<file path="config.mk">
export PLATFORM = ihp-sg13g2
export DESIGN_NAME = spi_reg_ctrl_flat
export DESIGN_NICKNAME = d
export VERILOG_FILES = /design/src/rtl/spi_regmap_pkg.sv /design/src/rtl/spi_reg_ctrl_if.sv /design/src/rtl/spi_duty_commit.sv /design/src/rtl/spi_reg_ctrl.sv /design/src/flat_wrapper.sv
export SDC_FILE = /design/constraint.sdc
export NUM_CORES = 1
export LEC_CHECK = 0
export ABC_AREA = 0
export BUFFER_PORTS_ARGS = -buffer_cell sg13g2_buf_2
export CAP_MARGIN = 40
export CORE_MARGIN = 24
export CORE_UTILIZATION = 58
export CTS_CLUSTER_DIAMETER = 120
export CTS_CLUSTER_SIZE = 6
export DETAILED_ROUTE_END_ITERATION = 8
export PLACE_DENSITY_LB_ADDON = 0.1
export SLEW_MARGIN = 20
export SYNTH_ARGS = -nofsm -noshare
export SYNTH_HDL_FRONTEND = slang
export SYNTH_SLANG_ARGS = --single-unit
</file>
<file path="constraint.sdc">
create_clock -name clk -period 1.8 [get_ports clk]
set_clock_uncertainty 0.05 [all_clocks]
set_input_delay 0.18 -clock clk [delete_from_list [all_inputs] [get_ports clk]]
set_output_delay 0.18 -clock clk [all_outputs]
set_load 0.01 [all_outputs]
</file>
<file path="src/rtl/spi_regmap_pkg.sv">
// Shared register map, frame layout and FSM encoding for the SPI register controller.
// Frame layout: [15]=write bit, [14:8]=address, [7:0]=data.
package spi_regmap_pkg;

    localparam logic [6:0] ADDR_EN_OUT_LO = 7'd0;
    localparam logic [6:0] ADDR_EN_OUT_HI = 7'd1;
    localparam logic [6:0] ADDR_EN_PWM_LO = 7'd2;
    localparam logic [6:0] ADDR_EN_PWM_HI = 7'd3;
    localparam logic [6:0] ADDR_PWM_DUTY  = 7'd4;

    localparam int FRM_WR_BIT   = 15;
    localparam int FRM_ADDR_MSB = 14;
    localparam int FRM_ADDR_LSB = 8;
    localparam int FRM_DATA_MSB = 7;

    typedef enum logic {
        ST_IDLE   = 1'b0,
        ST_DECODE = 1'b1
    } state_t;

    // A frame is accepted only if it is a write to an address inside the map.
    function automatic logic frame_ok(input logic [15:0] f, input int unsigned max_addr);
        logic [31:0] addr;
        addr = {25'd0, f[FRM_ADDR_MSB:FRM_ADDR_LSB]};
        return f[FRM_WR_BIT] && (addr <= max_addr);
    endfunction

endpackage

</file>
<file path="src/rtl/spi_reg_ctrl_if.sv">
// Frame handshake between the SPI frame receiver (master) and the register controller (slave).
interface spi_reg_ctrl_if;
    // A frame transfers on a clock edge where frame_valid && frame_ready are both high.
    // The source holds frame_valid/frame_data stable until that edge; frame_ready never
    // depends combinationally on frame_valid.
    logic        frame_valid;
    logic [15:0] frame_data;
    logic        frame_ready;

    modport master (
        output frame_valid,
        output frame_data,
        input  frame_ready
    );

    modport slave (
        input  frame_valid,
        input  frame_data,
        output frame_ready
    );
endinterface

</file>
<file path="src/rtl/spi_duty_commit.sv">
// Duty-cycle staging: holds the shadow duty value and commits it to the PWM stage
// on a period boundary or when the commit timeout expires.
module spi_duty_commit #(
    parameter int unsigned SYNC_DUTY      = 1,
    parameter int unsigned COMMIT_TIMEOUT = 1024
) (
    input  logic       clk,
    input  logic       rst_n,
    input  logic       stage_en,
    input  logic [7:0] stage_data,
    input  logic       pwm_period_end,
    output logic [7:0] pwm_duty,
    output logic       duty_pending
);

    localparam int unsigned TMR_W    = (COMMIT_TIMEOUT > 1) ? $clog2(COMMIT_TIMEOUT) : 1;
    localparam int unsigned TMO_LAST = (COMMIT_TIMEOUT == 0) ? 0 : COMMIT_TIMEOUT - 1;

    logic [7:0]       duty_shadow;
    logic [TMR_W-1:0] timer;
    logic             timeout_hit;
    logic             commit;

    assign timeout_hit = (COMMIT_TIMEOUT != 0) && (timer == TMR_W'(TMO_LAST));
    assign commit      = duty_pending && (pwm_period_end || timeout_hit);

    always_ff @(posedge clk or negedge rst_n) begin
        if (!rst_n) begin
            pwm_duty     <= '0;
            duty_shadow  <= '0;
            duty_pending <= 1'b0;
            timer        <= '0;
        end else if (SYNC_DUTY == 0) begin
            if (stage_en) pwm_duty <= stage_data;
            duty_pending <= 1'b0;
            timer        <= '0;
        end else begin
            // Commit always takes the shadow value from before this edge.
            if (commit) pwm_duty <= duty_shadow;
            // A new stage wins over the commit's clear: pending stays set, timer restarts.
            if (stage_en) begin
                duty_shadow  <= stage_data;
                duty_pending <= 1'b1;
                timer        <= '0;
            end else if (commit) begin
                duty_pending <= 1'b0;
                timer        <= '0;
            end else if (duty_pending) begin
                timer <= timer + 1'b1;
            end else begin
                timer <= '0;
            end
        end
    end

endmodule

</file>
<file path="src/rtl/spi_reg_ctrl.sv">
// Register-bank controller: accepts 16-bit SPI frames, validates and decodes them into
// enable registers, stages duty writes and counts dropped frames.
module spi_reg_ctrl
    import spi_regmap_pkg::*;
#(
    parameter int unsigned MAX_ADDR       = 4,
    parameter int unsigned SYNC_DUTY      = 1,
    parameter int unsigned COMMIT_TIMEOUT = 1024,
    parameter int unsigned ERR_W          = 8
) (
    input  logic             clk,
    input  logic             rst_n,
    spi_reg_ctrl_if.slave    frame,
    input  logic             pwm_period_end,
    output logic [7:0]       en_out_lo,
    output logic [7:0]       en_out_hi,
    output logic [7:0]       en_pwm_lo,
    output logic [7:0]       en_pwm_hi,
    output logic [7:0]       pwm_duty,
    output logic             duty_pending,
    output logic [ERR_W-1:0] err_count,
    output state_t           fsm_state
);

    state_t      state;
    logic        ready_q;
    logic [15:0] hold_q;
    logic [6:0]  hold_addr;
    logic [7:0]  hold_data;
    logic        hold_ok;
    logic        stage_en;

    assign hold_addr = hold_q[FRM_ADDR_MSB:FRM_ADDR_LSB];
    assign hold_data = hold_q[FRM_DATA_MSB:0];
    assign hold_ok   = frame_ok(hold_q, MAX_ADDR);
    assign stage_en  = (state == ST_DECODE) && hold_ok && (hold_addr == ADDR_PWM_DUTY);

    assign frame.frame_ready = ready_q;
    assign fsm_state         = state;

    always_ff @(posedge clk or negedge rst_n) begin
        if (!rst_n) begin
            state     <= ST_IDLE;
            ready_q   <= 1'b1;
            hold_q    <= '0;
            en_out_lo <= '0;
            en_out_hi <= '0;
            en_pwm_lo <= '0;
            en_pwm_hi <= '0;
            err_count <= '0;
        end else begin
            case (state)
                ST_IDLE: begin
                    if (frame.frame_valid && ready_q) begin
                        hold_q  <= frame.frame_data;
                        ready_q <= 1'b0;
                        state   <= ST_DECODE;
                    end
                end
                ST_DECODE: begin
                    ready_q <= 1'b1;
                    state   <= ST_IDLE;
                    if (hold_ok) begin
                        // The duty address is handled by the commit block via stage_en.
                        case (hold_addr)
                            ADDR_EN_OUT_LO: en_out_lo <= hold_data;
                            ADDR_EN_OUT_HI: en_out_hi <= hold_data;
                            ADDR_EN_PWM_LO: en_pwm_lo <= hold_data;
                            ADDR_EN_PWM_HI: en_pwm_hi <= hold_data;
                            default: ;
                        endcase
                    end else if (err_count != {ERR_W{1'b1}}) begin
                        err_count <= err_count + 1'b1;
                    end
                end
                default: begin
                    ready_q <= 1'b1;
                    state   <= ST_IDLE;
                end
            endcase
        end
    end

    spi_duty_commit #(
        .SYNC_DUTY      (SYNC_DUTY),
        .COMMIT_TIMEOUT (COMMIT_TIMEOUT)
    ) u_duty_commit (
        .clk            (clk),
        .rst_n          (rst_n),
        .stage_en       (stage_en),
        .stage_data     (hold_data),
        .pwm_period_end (pwm_period_end),
        .pwm_duty       (pwm_duty),
        .duty_pending   (duty_pending)
    );

endmodule

</file>
<file path="src/flat_wrapper.sv">
// flat-port wrapper written by rule: the top's interface ports become plain ports
module spi_reg_ctrl_flat import spi_regmap_pkg::*;
#(
    parameter int unsigned MAX_ADDR       = 4,
    parameter int unsigned SYNC_DUTY      = 1,
    parameter int unsigned COMMIT_TIMEOUT = 1024,
    parameter int unsigned ERR_W          = 8
)
  (clk, rst_n, pwm_period_end, en_out_lo, en_out_hi, en_pwm_lo, en_pwm_hi, pwm_duty, duty_pending, err_count, fsm_state, frame_frame_valid, frame_frame_data, frame_frame_ready);
  spi_reg_ctrl_if frame_i ();
  input  logic clk;
  input  logic rst_n;
  input  logic pwm_period_end;
  output logic [7:0] en_out_lo;
  output logic [7:0] en_out_hi;
  output logic [7:0] en_pwm_lo;
  output logic [7:0] en_pwm_hi;
  output logic [7:0] pwm_duty;
  output logic duty_pending;
  output logic [ERR_W-1:0] err_count;
  output state_t fsm_state;
  input wire logic [$bits(frame_i.frame_valid)-1:0] frame_frame_valid;
  input wire logic [$bits(frame_i.frame_data)-1:0] frame_frame_data;
  output wire logic [$bits(frame_i.frame_ready)-1:0] frame_frame_ready;
  assign frame_i.frame_valid = frame_frame_valid;
  assign frame_i.frame_data = frame_frame_data;
  assign frame_frame_ready = frame_i.frame_ready;
  spi_reg_ctrl #(.MAX_ADDR(MAX_ADDR), .SYNC_DUTY(SYNC_DUTY), .COMMIT_TIMEOUT(COMMIT_TIMEOUT), .ERR_W(ERR_W)) u_core (.clk(clk), .rst_n(rst_n), .frame(frame_i), .pwm_period_end(pwm_period_end), .en_out_lo(en_out_lo), .en_out_hi(en_out_hi), .en_pwm_lo(en_pwm_lo), .en_pwm_hi(en_pwm_hi), .pwm_duty(pwm_duty), .duty_pending(duty_pending), .err_count(err_count), .fsm_state(fsm_state));
endmodule
</file>
<file path="ihp-sg13g2_excerpts/config.mk">
# From ihp-sg13g2/config.mk (excerpt)
# The design's config.mk overrides what is set with ?=.
export DONT_USE_CELLS += \
sg13g2_lgcp_1 \
sg13g2_sighold \
sg13g2_slgcp_1 \
sg13g2_dfrbp_2
export IO_PLACER_V ?= Metal2
export IO_PLACER_H ?= Metal3
export MIN_ROUTING_LAYER    ?= Metal2
export MAX_ROUTING_LAYER    ?= Metal5
</file>
<file path="ihp-sg13g2_excerpts/tech.lef">
# From ihp-sg13g2/lef/sg13g2_tech.lef (excerpt)
LAYER Metal2
  TYPE ROUTING ;
  DIRECTION VERTICAL ;
  PITCH 0.48 ;
  WIDTH 0.20 ;
END Metal2
LAYER Metal3
  TYPE ROUTING ;
  DIRECTION HORIZONTAL ;
  PITCH 0.42 ;
  WIDTH 0.20 ;
END Metal3
LAYER Metal4
  TYPE ROUTING ;
  DIRECTION VERTICAL ;
  PITCH 0.48 ;
  WIDTH 0.20 ;
END Metal4
LAYER Metal5
  TYPE ROUTING ;
  DIRECTION HORIZONTAL ;
  PITCH 0.42 ;
  WIDTH 0.20 ;
END Metal5
# From ihp-sg13g2/lef/sg13g2_stdcell.lef (excerpt)
SITE CoreSite
  CLASS CORE ;
  SIZE 0.48 BY 3.78 ;
END CoreSite
</file>
<file path="ihp-sg13g2_excerpts/setRC.tcl">
# From ihp-sg13g2/setRC.tcl (excerpt)
# kohm/um and pF/um, for estimates until the routed wires are extracted.
set_layer_rc -layer Metal2 -resistance 2.53519E-03 -capacitance 1.69121E-04
set_layer_rc -layer Metal3 -resistance 1.54329E-03 -capacitance 1.82832E-04
set_layer_rc -layer Metal4 -resistance 6.31424E-04 -capacitance 1.66454E-04
set_layer_rc -layer Metal5 -resistance 6.84051E-04 -capacitance 8.57431E-05
set_wire_rc -signal -resistance 2.07259E-03 -capacitance 1.73072E-04
set_wire_rc -clock -resistance 2.48603E-03 -capacitance 1.44812E-04
</file>
<file path="ihp-sg13g2_excerpts/cells.lib">
/* An excerpt, not the whole library; the values are those that the flow read. Cells: for some kinds
   of gate, the type with the most instances after synthesis of the first run. Some cells of the
   worst setup path after layout of the first run are included. Delay tables are given for some arcs
   of that path, cut to the rows and columns near its slews and loads. Where several tables fit an
   arc's edges, the slowest sets its delay; tables that set no delay on this path are left out.
   Further tables are examples, with their first few index points only. Other cells, attributes and
   tables are omitted. */
/* ihp-sg13g2/lib/sg13g2_stdcell_typ_1p20V_25C.lib */
library (sg13g2_stdcell_typ_1p20V_25C) {
  delay_model : table_lookup;
  capacitive_load_unit (1,pf);
  leakage_power_unit : "1pW";
  time_unit : "1ns";
  voltage_unit : "1V";
  nom_temperature : 25;
  nom_voltage : 1.2;
  operating_conditions (sg13g2_stdcell_typ_1p20V_25C) {
    process : 1;
    temperature : 25;
    voltage : 1.2;
  }
  lu_table_template (TIMING_DELAY_7x7ds1) {
    variable_1 : input_net_transition;
    variable_2 : total_output_net_capacitance;
  }
  power_lut_template (passive_POWER_7x1ds1) {
    variable_1 : input_transition_time;
  }
  cell (sg13g2_dfrbpq_1) {
    area : 48.9888;
    cell_leakage_power : 510.516;
    pin (Q) {
      direction : "output";
      function : "IQ";
      timing () {
        related_pin : "CLK";
        timing_sense : non_unate;
        timing_type : rising_edge;
        cell_rise (TIMING_DELAY_7x7ds1) {
          index_1 ("0.0186, 0.0966, 0.174");
          index_2 ("0.0234, 0.039, 0.0648");
          values ( \
            "0.221556, 0.264872, 0.336742", \
            "0.259702, 0.303134, 0.374646", \
            "0.28525, 0.328671, 0.400172" \
          );
        }
      }
    }
    pin (CLK) {
      direction : "input";
      capacitance : 0.00276968;
      internal_power () {
        rise_power (passive_POWER_7x1ds1) {
          index_1 ("0.0186, 0.0966, 0.174");
          values ( \
            "0.0110468, 0.0106605, 0.0106869" \
          );
        }
      }
    }
    pin (D) {
      direction : "input";
      capacitance : 0.00141962;
    }
    pin (RESET_B) {
      direction : "input";
      capacitance : 0.00508666;
    }
    ff (IQ,IQN) {
      clear : "RESET_B'";
      clocked_on : "CLK";
      next_state : "D";
    }
  }
  cell (sg13g2_mux2_1) {
    area : 18.144;
    cell_leakage_power : 246.339;
    pin (X) {
      direction : "output";
      function : "(!S*A0)+(S*A1)";
      timing () {
        related_pin : "S";
        timing_sense : negative_unate;
        timing_type : combinational;
        when : "(A0 * !A1)";
        cell_rise (TIMING_DELAY_7x7ds1) {
          index_1 ("0.174, 0.3294");
          index_2 ("0.001, 0.0234");
          values ( \
            "0.169573, 0.238893", \
            "0.198968, 0.268352" \
          );
        }
      }
    }
    pin (A0) {
      direction : "input";
      capacitance : 0.00278055;
    }
    pin (A1) {
      direction : "input";
      capacitance : 0.00288461;
    }
    pin (S) {
      direction : "input";
      capacitance : 0.00505031;
    }
  }
  cell (sg13g2_nor2_1) {
    area : 7.2576;
    cell_leakage_power : 82.9235;
    pin (Y) {
      direction : "output";
      function : "!(A+B)";
    }
    pin (A) {
      direction : "input";
      capacitance : 0.00304068;
    }
    pin (B) {
      direction : "input";
      capacitance : 0.00291906;
    }
  }
  cell (sg13g2_nor4_1) {
    area : 10.8864;
    pin (Y) {
      direction : "output";
      function : "!(A+B+C+D)";
      timing () {
        related_pin : "C";
        timing_sense : negative_unate;
        timing_type : combinational;
        cell_rise (TIMING_DELAY_7x7ds1) {
          index_1 ("0.0186, 0.0966, 0.174");
          index_2 ("0.001, 0.0234");
          values ( \
            "0.0976314, 0.364548", \
            "0.121566, 0.390387", \
            "0.138547, 0.414868" \
          );
        }
      }
    }
    pin (A) {
      direction : "input";
      capacitance : 0.00298675;
    }
    pin (B) {
      direction : "input";
      capacitance : 0.003003;
    }
    pin (C) {
      direction : "input";
      capacitance : 0.00297233;
    }
    pin (D) {
      direction : "input";
      capacitance : 0.00283259;
    }
  }
  cell (sg13g2_o21ai_1) {
    area : 9.072;
    pin (Y) {
      direction : "output";
      function : "!((A1+A2)*B1)";
      timing () {
        related_pin : "A2";
        timing_sense : negative_unate;
        timing_type : combinational;
        cell_fall (TIMING_DELAY_7x7ds1) {
          index_1 ("0.174, 0.3294");
          index_2 ("0.0234, 0.039, 0.0648, 0.108");
          values ( \
            "0.197652, 0.26575, 0.373535, 0.551716", \
            "0.244209, 0.320506, 0.435625, 0.617644" \
          );
        }
      }
    }
    pin (A1) {
      direction : "input";
      capacitance : 0.00337155;
    }
    pin (A2) {
      direction : "input";
      capacitance : 0.0033406;
    }
    pin (B1) {
      direction : "input";
      capacitance : 0.00320963;
    }
  }
}
</file>
# --- Word-level counts from Yosys, hierarchy flattened ---
# Index checks and enable logic that the tools add are counted.
totals:
  ff_bits: 85
  in_bits: 20
  output_inout_bits: 51
  word_cells: 47
op_classes:
  n_addsub: 2
  n_lt_le_gt_ge: 1
  n_eq_ne: 7
  mux: 9
  n_bitwise: 2
  n_reduce_logical: 14
ops:
  columns: ["cell", "n"]
  rows:
  - ["two-way mux 10 bit", 3]
  - ["AND reduction 3 bit", 5]
  - ["equality test 7 x 2 -> 1 bit, second input constant", 2]
  - ["adder 10 x 1 -> 10 bit, second input constant", 1]
  - ["equality test 10 bit, second input constant", 1]
  - ["adder 8 x 1 -> 8 bit, second input constant", 1]
  - ["inequality test 8 bit, second input constant", 1]
  - ["equality test 7 x 1 -> 1 bit, second input constant", 1]
  - ["equality test 7 x 3 -> 1 bit, second input constant", 1]
  - ["less-or-equal comparator 7 x 3 -> 1 bit, second input constant", 1]
  - ["zero test 7 bit", 1]
  - ["logical AND 1 bit", 5]
  - ["two-way mux 1 bit", 4]
  - ["one-hot mux 1 bit (2 select lines)", 2]
  - ["inequality test 2 x 1 -> 1 bit, second input constant", 1]
  - ["NOT 1 bit", 2]
  - ["AND reduction 2 bit", 1]
  - ["nonzero test 2 bit", 1]
  - ["logical OR 1 bit", 1]

# --- Longest topological paths before layout ---
# Gate-level depths: netlist of the first run.
logic_depth:
  ltp_word: 5
  mapped_depth: 5
  ltp_nobuf: 4

# --- Hierarchy ---
# From an unflattened synthesis of the first run, not the netlist that was laid out.
unflattened:
  cells_unflattened: 309
  area_unflattened_um2: 6836.7
modules_own_cells:
  columns: ["mod", "instances", "cells_each", "area_per_inst_um2", "seq_area_each_um2"]
  rows:
  - ["spi_reg_ctrl", 1, 162, 4260.2, 2841.4]
  - ["spi_duty_commit", 1, 147, 2576.4, 1322.7]

# --- Least setup slack after synthesis of the first run ---
# Ideal clock, no wire load.
synth_timing:
  kind: "reg-to-reg"
  from: "register u_core.hold_q[14]"
  to: "register u_core.en_out_lo[0]"
  setup_ns: 0.122
  arrival_ns: 1.039
  t_required_ns: 1.628
  setup_slack_ns: 0.589
  stages_incl_launch_ff: 5
  n_path_buf: 0
  synth_period_minus_slack_ns: 1.211
  path_cell_list: "dfrbpq_1 -> or4_2 -> or2_2 -> nor3_2 -> mux2_1"
synth_between:
  elab_chain_cells: 3
  word_cells_on_any_way: 4
  cone_classes: "1 x order compare; 3 x reduce/logical"
synth_rtl:
  columns: ["element", "line_no", "rtl"]
  rows:
  - ["from (decl)", "spi_reg_ctrl.sv:27", "logic [15:0] hold_q;"]
  - ["from (signal assigned)", "spi_reg_ctrl.sv:55", "hold_q <= frame.frame_data;"]
  - ["less-or-equal comparator 7 x 3 -> 1 bit", "spi_regmap_pkg.sv:25", "return f[FRM_WR_BIT] && (addr <= max_addr);"]
  - ["logical AND 1 bit", "spi_regmap_pkg.sv:25", null]
  - ["AND reduction 3 bit (no line) (*)", null, null]
  - ["to (signal assigned)", "spi_reg_ctrl.sv:66", "ADDR_EN_OUT_LO: en_out_lo <= hold_data;"]
  - ["to (decl)", "spi_reg_ctrl.sv:15", "output logic [7:0] en_out_lo,"]
# Every way passes the cells marked *; elsewhere a longest branch is shown, timed or not.
# A chain may end at the register's enable or synchronous reset.

# --- Worst setup path after layout of the first run ---
layout_timing:
  from: "register u_core.u_duty_commit.timer[0]"
  to: "register u_core.u_duty_commit.pwm_duty[5]"
layout_between:
  elab_chain_cells: 3
layout_rtl:
  columns: ["element", "line_no", "rtl"]
  rows:
  - ["from (decl)", "spi_duty_commit.sv:20", "logic [TMR_W-1:0] timer;"]
  - ["from (signal assigned)", "spi_duty_commit.sv:49", "timer <= timer + 1'b1;"]
  - ["equality test 10 bit", "spi_duty_commit.sv:24", "assign timeout_hit = (COMMIT_TIMEOUT != 0) && (timer == TMR_W'(TMO_LAST));"]
  - ["logical OR 1 bit", "spi_duty_commit.sv:25", "assign commit = duty_pending && (pwm_period_end || timeout_hit);"]
  - ["logical AND 1 bit", "spi_duty_commit.sv:25", null]
  - ["to (signal assigned)", "spi_duty_commit.sv:34", "if (stage_en) pwm_duty <= stage_data;"]
  - ["to (signal assigned)", "spi_duty_commit.sv:39", "if (commit) pwm_duty <= duty_shadow;"]
  - ["to (decl)", "spi_duty_commit.sv:12", "output logic [7:0] pwm_duty,"]
# No other way between the ends.

# --- The excerpt's cells in the synthesized netlist of the first run ---
synth_cell_usage:
  columns: ["cell_type", "n", "total_area_um2"]
  rows:
  - ["dfrbpq_1", 85, 4164.0]
  - ["mux2_1", 64, 1161.2]
  - ["nor2_1", 10, 72.6]
  - ["nor4_1", 5, 54.4]
  - ["o21ai_1", 3, 27.2]
  - ["other types (23)", 73, 749.3]
  - ["total", 240, 6228.8]

# --- Cell delays on the worst setup path of the routed design of the first run ---
# With extracted wires. A load is pins plus wire; the timer also models wire resistance, so a delay can differ from the table's value at that load.
layout_launch:
  kind: "reg-to-reg"
  launch_clock_arrival_ns: 0.3301
layout_path_arcs:
  columns: ["cell_type", "arc", "edges", "wire_delay_in_ns", "input_transition_ns", "load_pF", "arc_delay_ns", "t_out_ns"]
  rows:
  - ["dfrbpq_1", "CLK->Q", "rise->rise", 0.0000, 0.0334, 0.0278, 0.2408, 0.5709]
  - ["nand4_1", "B->Y", "rise->fall", 0.0002, 0.1183, 0.0114, 0.1894, 0.7605]
  - ["nor4_1", "C->Y", "fall->rise", 0.0001, 0.1614, 0.0142, 0.2974, 1.0580]
  - ["o21ai_1", "A2->Y", "rise->fall", 0.0001, 0.2909, 0.0458, 0.3365, 1.3946]
  - ["mux2_1", "S->X", "fall->rise", 0.0003, 0.2881, 0.0048, 0.2029, 1.5979]
layout_path_end:
  arrival_ns: 1.5979
  t_required_ns: 1.9626
  setup_slack_ns: 0.3647

==> impl_metrics.ini, run 1 <==
[floorplan]
row_count = 26
core-area_sq_mm = 0.0101
start_util_pct = 61.4
fp.dieH_um = 152
taps = 0
die_area_sq_mm = 0.0230
ioPinCount = 71
die_w_um = 152

[sta]
tns_ns = 0
maxSlewHeadroom_pct = 81.0
rsz0062_at_grt = no
finalCriticalPeriod_ns = 1.44
drv_slew = 0
worstMarginPinSlew_ns = 0.475
post-route-worst-setup-slack_ns = 0.365
max_freq_ghz = 0.697
hold_violations = 0
drv_fanout = 1
whs_ns = 0.0269
setup_violations = 0
post-route-period-util_pct = 79.7

[route]
viasPerCell = 5.65
ant_nets = 0
drcViolationCount = 0
dr.first_iter.drc_count = 95
drt-pass1-iter-count = 4
post_drt_wl_per_cell_um = 28.3
via_count = 2109
wirelength_um = 10600

[critical_path]
crit_slowest_cell = o21ai_1
startpoint = u_core.u_duty_commit.timer[0]
slowest_delay_ns = 0.34
reg2reg_setup_slack_ns = 0.36
worstPathMaxFanout = 8
worstReg2RegStart = u_core.u_duty_commit.timer[0]
crit_arrival_ns = 1.60
crit_path_cell_trace = nand4_1 -> nor4_1 -> o21ai_1 -> mux2_1
required_ns = 1.96
critPathKind = flip-flop to flip-flop
crit_path_start_kind = flip-flop
endpoint_kind = flip-flop

[power_and_ir_drop]
p_leak_nw = 209
peakVddDrop_mv = 5.36
powerDensity_mw_per_mm2 = 615
p_total_mw = 4.76

[finish]
multi_input_area_sq_mm = 0.00198
fin_area_sq_mm = 0.00773
regArea_sq_mm = 0.00416
fin_util_pct = 76.2
nets = 384
final_layout_size_suffix_gt1_share_pct = 26.3
fill_cells = 390
area_delta_synth_final_pct = 24.1
fin_cells = 373
antenna_cells = 0

[job]
cap_violations = 0

[placement]
post-place-cells = 327
io_buffers = 70
dp_slack_ns = 0.381
place.detailed.hpwl_um = 8050
place_congestion = 0.482
dpl_cell_area_sq_mm = 0.00699

[global_route]
grt_overflow = 0
grt_pass1_wl_um = 16500
grt_max_degree = 17
grt_pass1_vias = 2313
grtUsageTotal_pct = 6.53
antenna_found_initial = 0

[yosys]
ys.flop_type = dfrbpq_1
ys_types = 28
synth_area_leader_cell = dfrbpq_1
yosysTopAreaCellShare_pct = 66.9
syn_inst = 240
synth-warning-count = 1
synth_common_cells = dfrbpq_1 (85), mux2_1 (64), nor2_1 (10)
synth_nets = 260
synth-seq-area-share_pct = 66.9
synth.area.top_cells = dfrbpq_1 (67%), mux2_1 (19%), xnor2_1 (1.9%)
yosysMostFrequentCell = dfrbpq_1
syn_area_per_cell_sq_um = 26.0
syn_area_sq_mm = 0.00623
ys_seq_elements = 85

[clock_network]
cts_sinks = 85
cts_inserted_buffers = 17
cts_root_buf = buf_4
tritoncts = done
clk_latency_ns = 0.33
clk_pin_slew_ns = 0.03
htreeDepth = 4
clock_path_buffers = 2
postCtsSetupBuffers = 0

[run_status]
status = finished, violations left
violations = max-fanout violations

[worst_hold_path]
min_path_type = input pin to asynchronous set/reset pin
[placed cells by master (no fill, tap or decap), drive strengths merged, types with 2 or more instances in the layout]
cell type and count:
buf 109, dfrbpq 85, dlygate4sd3 18, inv 20, mux2 65, nand2 9
nand2b 4, nand4 3, nor2 12, nor2b 3, nor3 12, nor4 5
o21ai 3, or2 4, or4 2, xnor2 8, xor2 5
[path summary, 6_finish.rpt]
check                                              endpoint  depth (start not counted)
hold / removal                          u_core.en_out_hi[5]                          1
setup / recovery           u_core.u_duty_commit.pwm_duty[5]                          4
hold reg to reg                         u_core.err_count[5]                          1
max in group asynchronous               u_core.en_pwm_hi[1]                          4
setup reg to reg           u_core.u_duty_commit.pwm_duty[5]                          4
min in group clk                        u_core.err_count[5]                          1
[critical path, delay by kind of cell, from the launching register on]
kind / cells / cell delay (ns)
AO/OA/AOI/OAI: 1 / 0.34
AND/OR/NAND/NOR: 2 / 0.49
flip-flops: 1 / 0.24
multiplexers: 1 / 0.20
[power breakdown]
group	switching [mW]	internal [mW]	total, mW
clock	0.472	0.688	1.16
sequential	0.207	2.96	3.17
combinational	0.168	0.262	0.430
[layer usage]
layer   GRT usage, %  wire length [um]
Metal2          15.8              5670
Metal5             0                 0
Metal3          10.7              4800
Metal4         0.155                97
[kinds of logic (layout without fill, tap and decap cells)]
kind of cell	count (synthesis)	in the layout	synth area share, %
AOI/OAI and AO/OA	6	6	1.02
xor gates and xnor gates	13	13	3.03
buffers and inverters	14	147	1.43
DFF	85	85	66.9
muxes	65	65	19.0
and+or+nand+nor	57	57	8.71
[cell type report]
type / instances / area share, %
clock inverters: 11 / 0.774
repair buffers: 110 / 14.1
multi-input cells: 141 / 25.6
flip-flops and latches: 85 / 53.8
clock buffers: 17 / 5.07
inverters: 9 / 0.634
[sequential cells by signal (all words and copies together), names as in the netlist]
name and cells:
u_core.u_duty_commit.pwm_duty 8, u_core.fsm_state 1, u_core.en_pwm_lo 8, u_core.u_duty_commit.duty_pending 1, u_core.u_duty_commit.duty_shadow 8, u_core.en_out_hi 8, u_core.hold_q 16, u_core.err_count 8
u_core.u_duty_commit.timer 10, u_core.frame.frame_ready 1, u_core.en_pwm_hi 8, u_core.en_out_lo 8
[what timing repair did]
item | 4_1_cts | 5_1_grt
hold buffers | 18 | 0
endpoints found under the hold margin | 19 | 0
resized for setup | 0 | 0
Power figures use the tool's default switching activity.
==> run 2, diff against run 1 <==
CORE_UTILIZATION = 54   (was 58)
clock period = 1.5 ns   (was 1.8 ns; I/O delays follow)
==> run 2 against run 1 <==
Effect of this change: the flow still finishes with violations (max-fanout violations); final cell count increased by 1.3%; count of clock-buffer cells in the layout unchanged; combinational power increased by 21%; die area increased by 5.0%; total power increased by 20%; non-clock buffer count increased by 5; sequential cell count unchanged; worst setup slack got worse by 0.22 ns; register-to-register slack got worse by 0.22 ns; critical path depth increased by 1; critical path type unchanged; highest routed layer unchanged.
==> impl_metrics.ini, run 2 (synthesis gave the netlist of run 1 again) <==
[placement]
place_congestion = 0.505
dpl_cell_area_sq_mm = 0.00702
post-place-cells = 331
io_buffers = 70
place.detailed.hpwl_um = 7940

[route]
drcViolationCount = 0
dr.first_iter.drc_count = 107
drt-pass1-iter-count = 4
wl_metal2_um = 5710
viasPerCell = 5.63
post_drt_wl_per_cell_um = 28.0
top_layer = Metal4
ant_nets = 0
metal4WireLength_um = 96
via_count = 2128
wirelength_um = 10600
metal3_length_um = 4760

[global_route]
antenna_found_initial = 0
grt_max_degree = 17
grtUsageTotal_pct = 6.16
grt_pass1_wl_um = 16100
grt_overflow = 0
grt_pass1_vias = 2362

[sta]
finalCriticalPeriod_ns = 1.35
rsz0062_at_grt = no
drv_slew = 0
maxSlewHeadroom_pct = 88.4
max_freq_ghz = 0.740
setup_violations = 0
post-route-period-util_pct = 90.1
worstMarginPinSlew_ns = 0.290
drv_fanout = 1
tns_ns = 0
hold_violations = 0

[run_status]
violations = max-fanout violations
status = finished, violations left

[worst_hold_path]
min_path_cells = 1
min_path_type = flip-flop to flip-flop
hp-start = u_core.err_count[5]

[finish]
antenna_cells = 0
fin_cells = 378
final_cell_mix = dfrbpq_1 (85), buf_2 (73), mux2_1 (64)
nets = 389
largest_register_ffs = 16
fin_area_sq_mm = 0.00778
reg_top3 = u_core.hold_q x16, u_core.u_duty_commit.timer x10
fill_cells = 459
area_delta_synth_final_pct = 24.9
final_common_cell = dfrbpq_1
regMostFlops = u_core.hold_q
final_layout_size_suffix_gt1_share_pct = 26.2

[clock_network]
clock_path_buffers = 2
cts_inserted_buffers = 17
cts_resized = 0
postCtsSetupBuffers = 0
cts_sinks = 85
clk_latency_ns = 0.33
tritoncts = done
cts_root_buf = buf_4
clk_pin_slew_ns = 0.03
htreeDepth = 4

[power_and_ir_drop]
p_leak_nw = 254
powerDensity_mw_per_mm2 = 734
p_total_mw = 5.71
peakVddDrop_mv = 10.0

[floorplan]
start_util_pct = 57.0
fp.dieH_um = 155
core-area_sq_mm = 0.0109
ioPinCount = 71
taps = 0
die_w_um = 155
row_count = 27
die_area_sq_mm = 0.0241

[critical_path]
required_ns = 1.67
worstReg2RegStart = u_core.u_duty_commit.timer[0]
startpoint = u_core.u_duty_commit.timer[0]
crit_arrival_ns = 1.52
crit_path_start_kind = flip-flop
critPathKind = flip-flop to flip-flop
worstPathMaxFanout = 8
endpoint_kind = flip-flop
ff2ff_path_depth = 5

[job]
cap_violations = 0
-- run 2: changes by cell type in the layout (fill, tap and decap cells not counted), sizes merged --
cell	change
buf	+4
dlygate4sd3	+1
-- run 2: report_power, final --
group	switching, mW	internal [mW]
logic	0.203	0.317
clock network	0.576	0.826
registers	0.238	3.55
total	1.02	4.69
-- run 2: metal layers --
layer,global-route usage [%],vias up
Metal5,0,-
Metal4,0,0
Metal2,14.9,929
Metal3,10.2,22
Metal1,-,1177
-- run 2: critical path: stages (launching register included) --
cell and delay, ns:
dfrbpq_1 0.24, nand4_1 0.20, nor4_1 0.29, o21ai_1 0.10, buf_1 0.19, mux2_1 0.17
-- run 2: layout make-up --
cell class / count / area (sq um) / share of cell area [%]
clock inverter: 11 / 59.9 / 0.770
multi-input combinational: 141 / 1980 / 25.4
sequential: 85 / 4160 / 53.5
clock buffer: 17 / 392 / 5.04
inverter: 9 / 49.0 / 0.630
timing repair buffer: 115 / 1140 / 14.6
-- run 2: worst paths after layout --
path / to / slack (ns)
worst max-delay path: u_core.u_duty_commit.pwm_duty[5] / 0.15
max in group asynchronous: u_core.en_out_hi[4] / 0.55
worst max register to register: u_core.u_duty_commit.pwm_duty[5] / 0.15
worst min register to register: u_core.err_count[5] / 0.25
worst min-delay path: u_core.err_count[5] / 0.25
min in group asynchronous: u_core.en_out_lo[0] / 0.34
-- run 2: timing repair --
| item | 4_1_cts | 5_1_grt |
|---|---|---|
| endpoints found under the setup margin | 0 | 0 |
| hold buffers | 19 | 0 |
| hold endpoints to repair | 22 | 0 |
-- run 2: through the flow --
step | hold WS [ns] | utilization (%) | setup slack (ns)
2_1_floorplan | 0.159 | - | 0.289
3_3_place_gp | 0.235 | 64.2 | 0.243
3_5_place_dp | 0.238 | 64.2 | 0.215
4_1_cts | 0.247 | 71.2 | 0.160
5_1_grt | 0.271 | 71.2 | 0.0503
6_report | 0.246 | 71.2 | 0.148
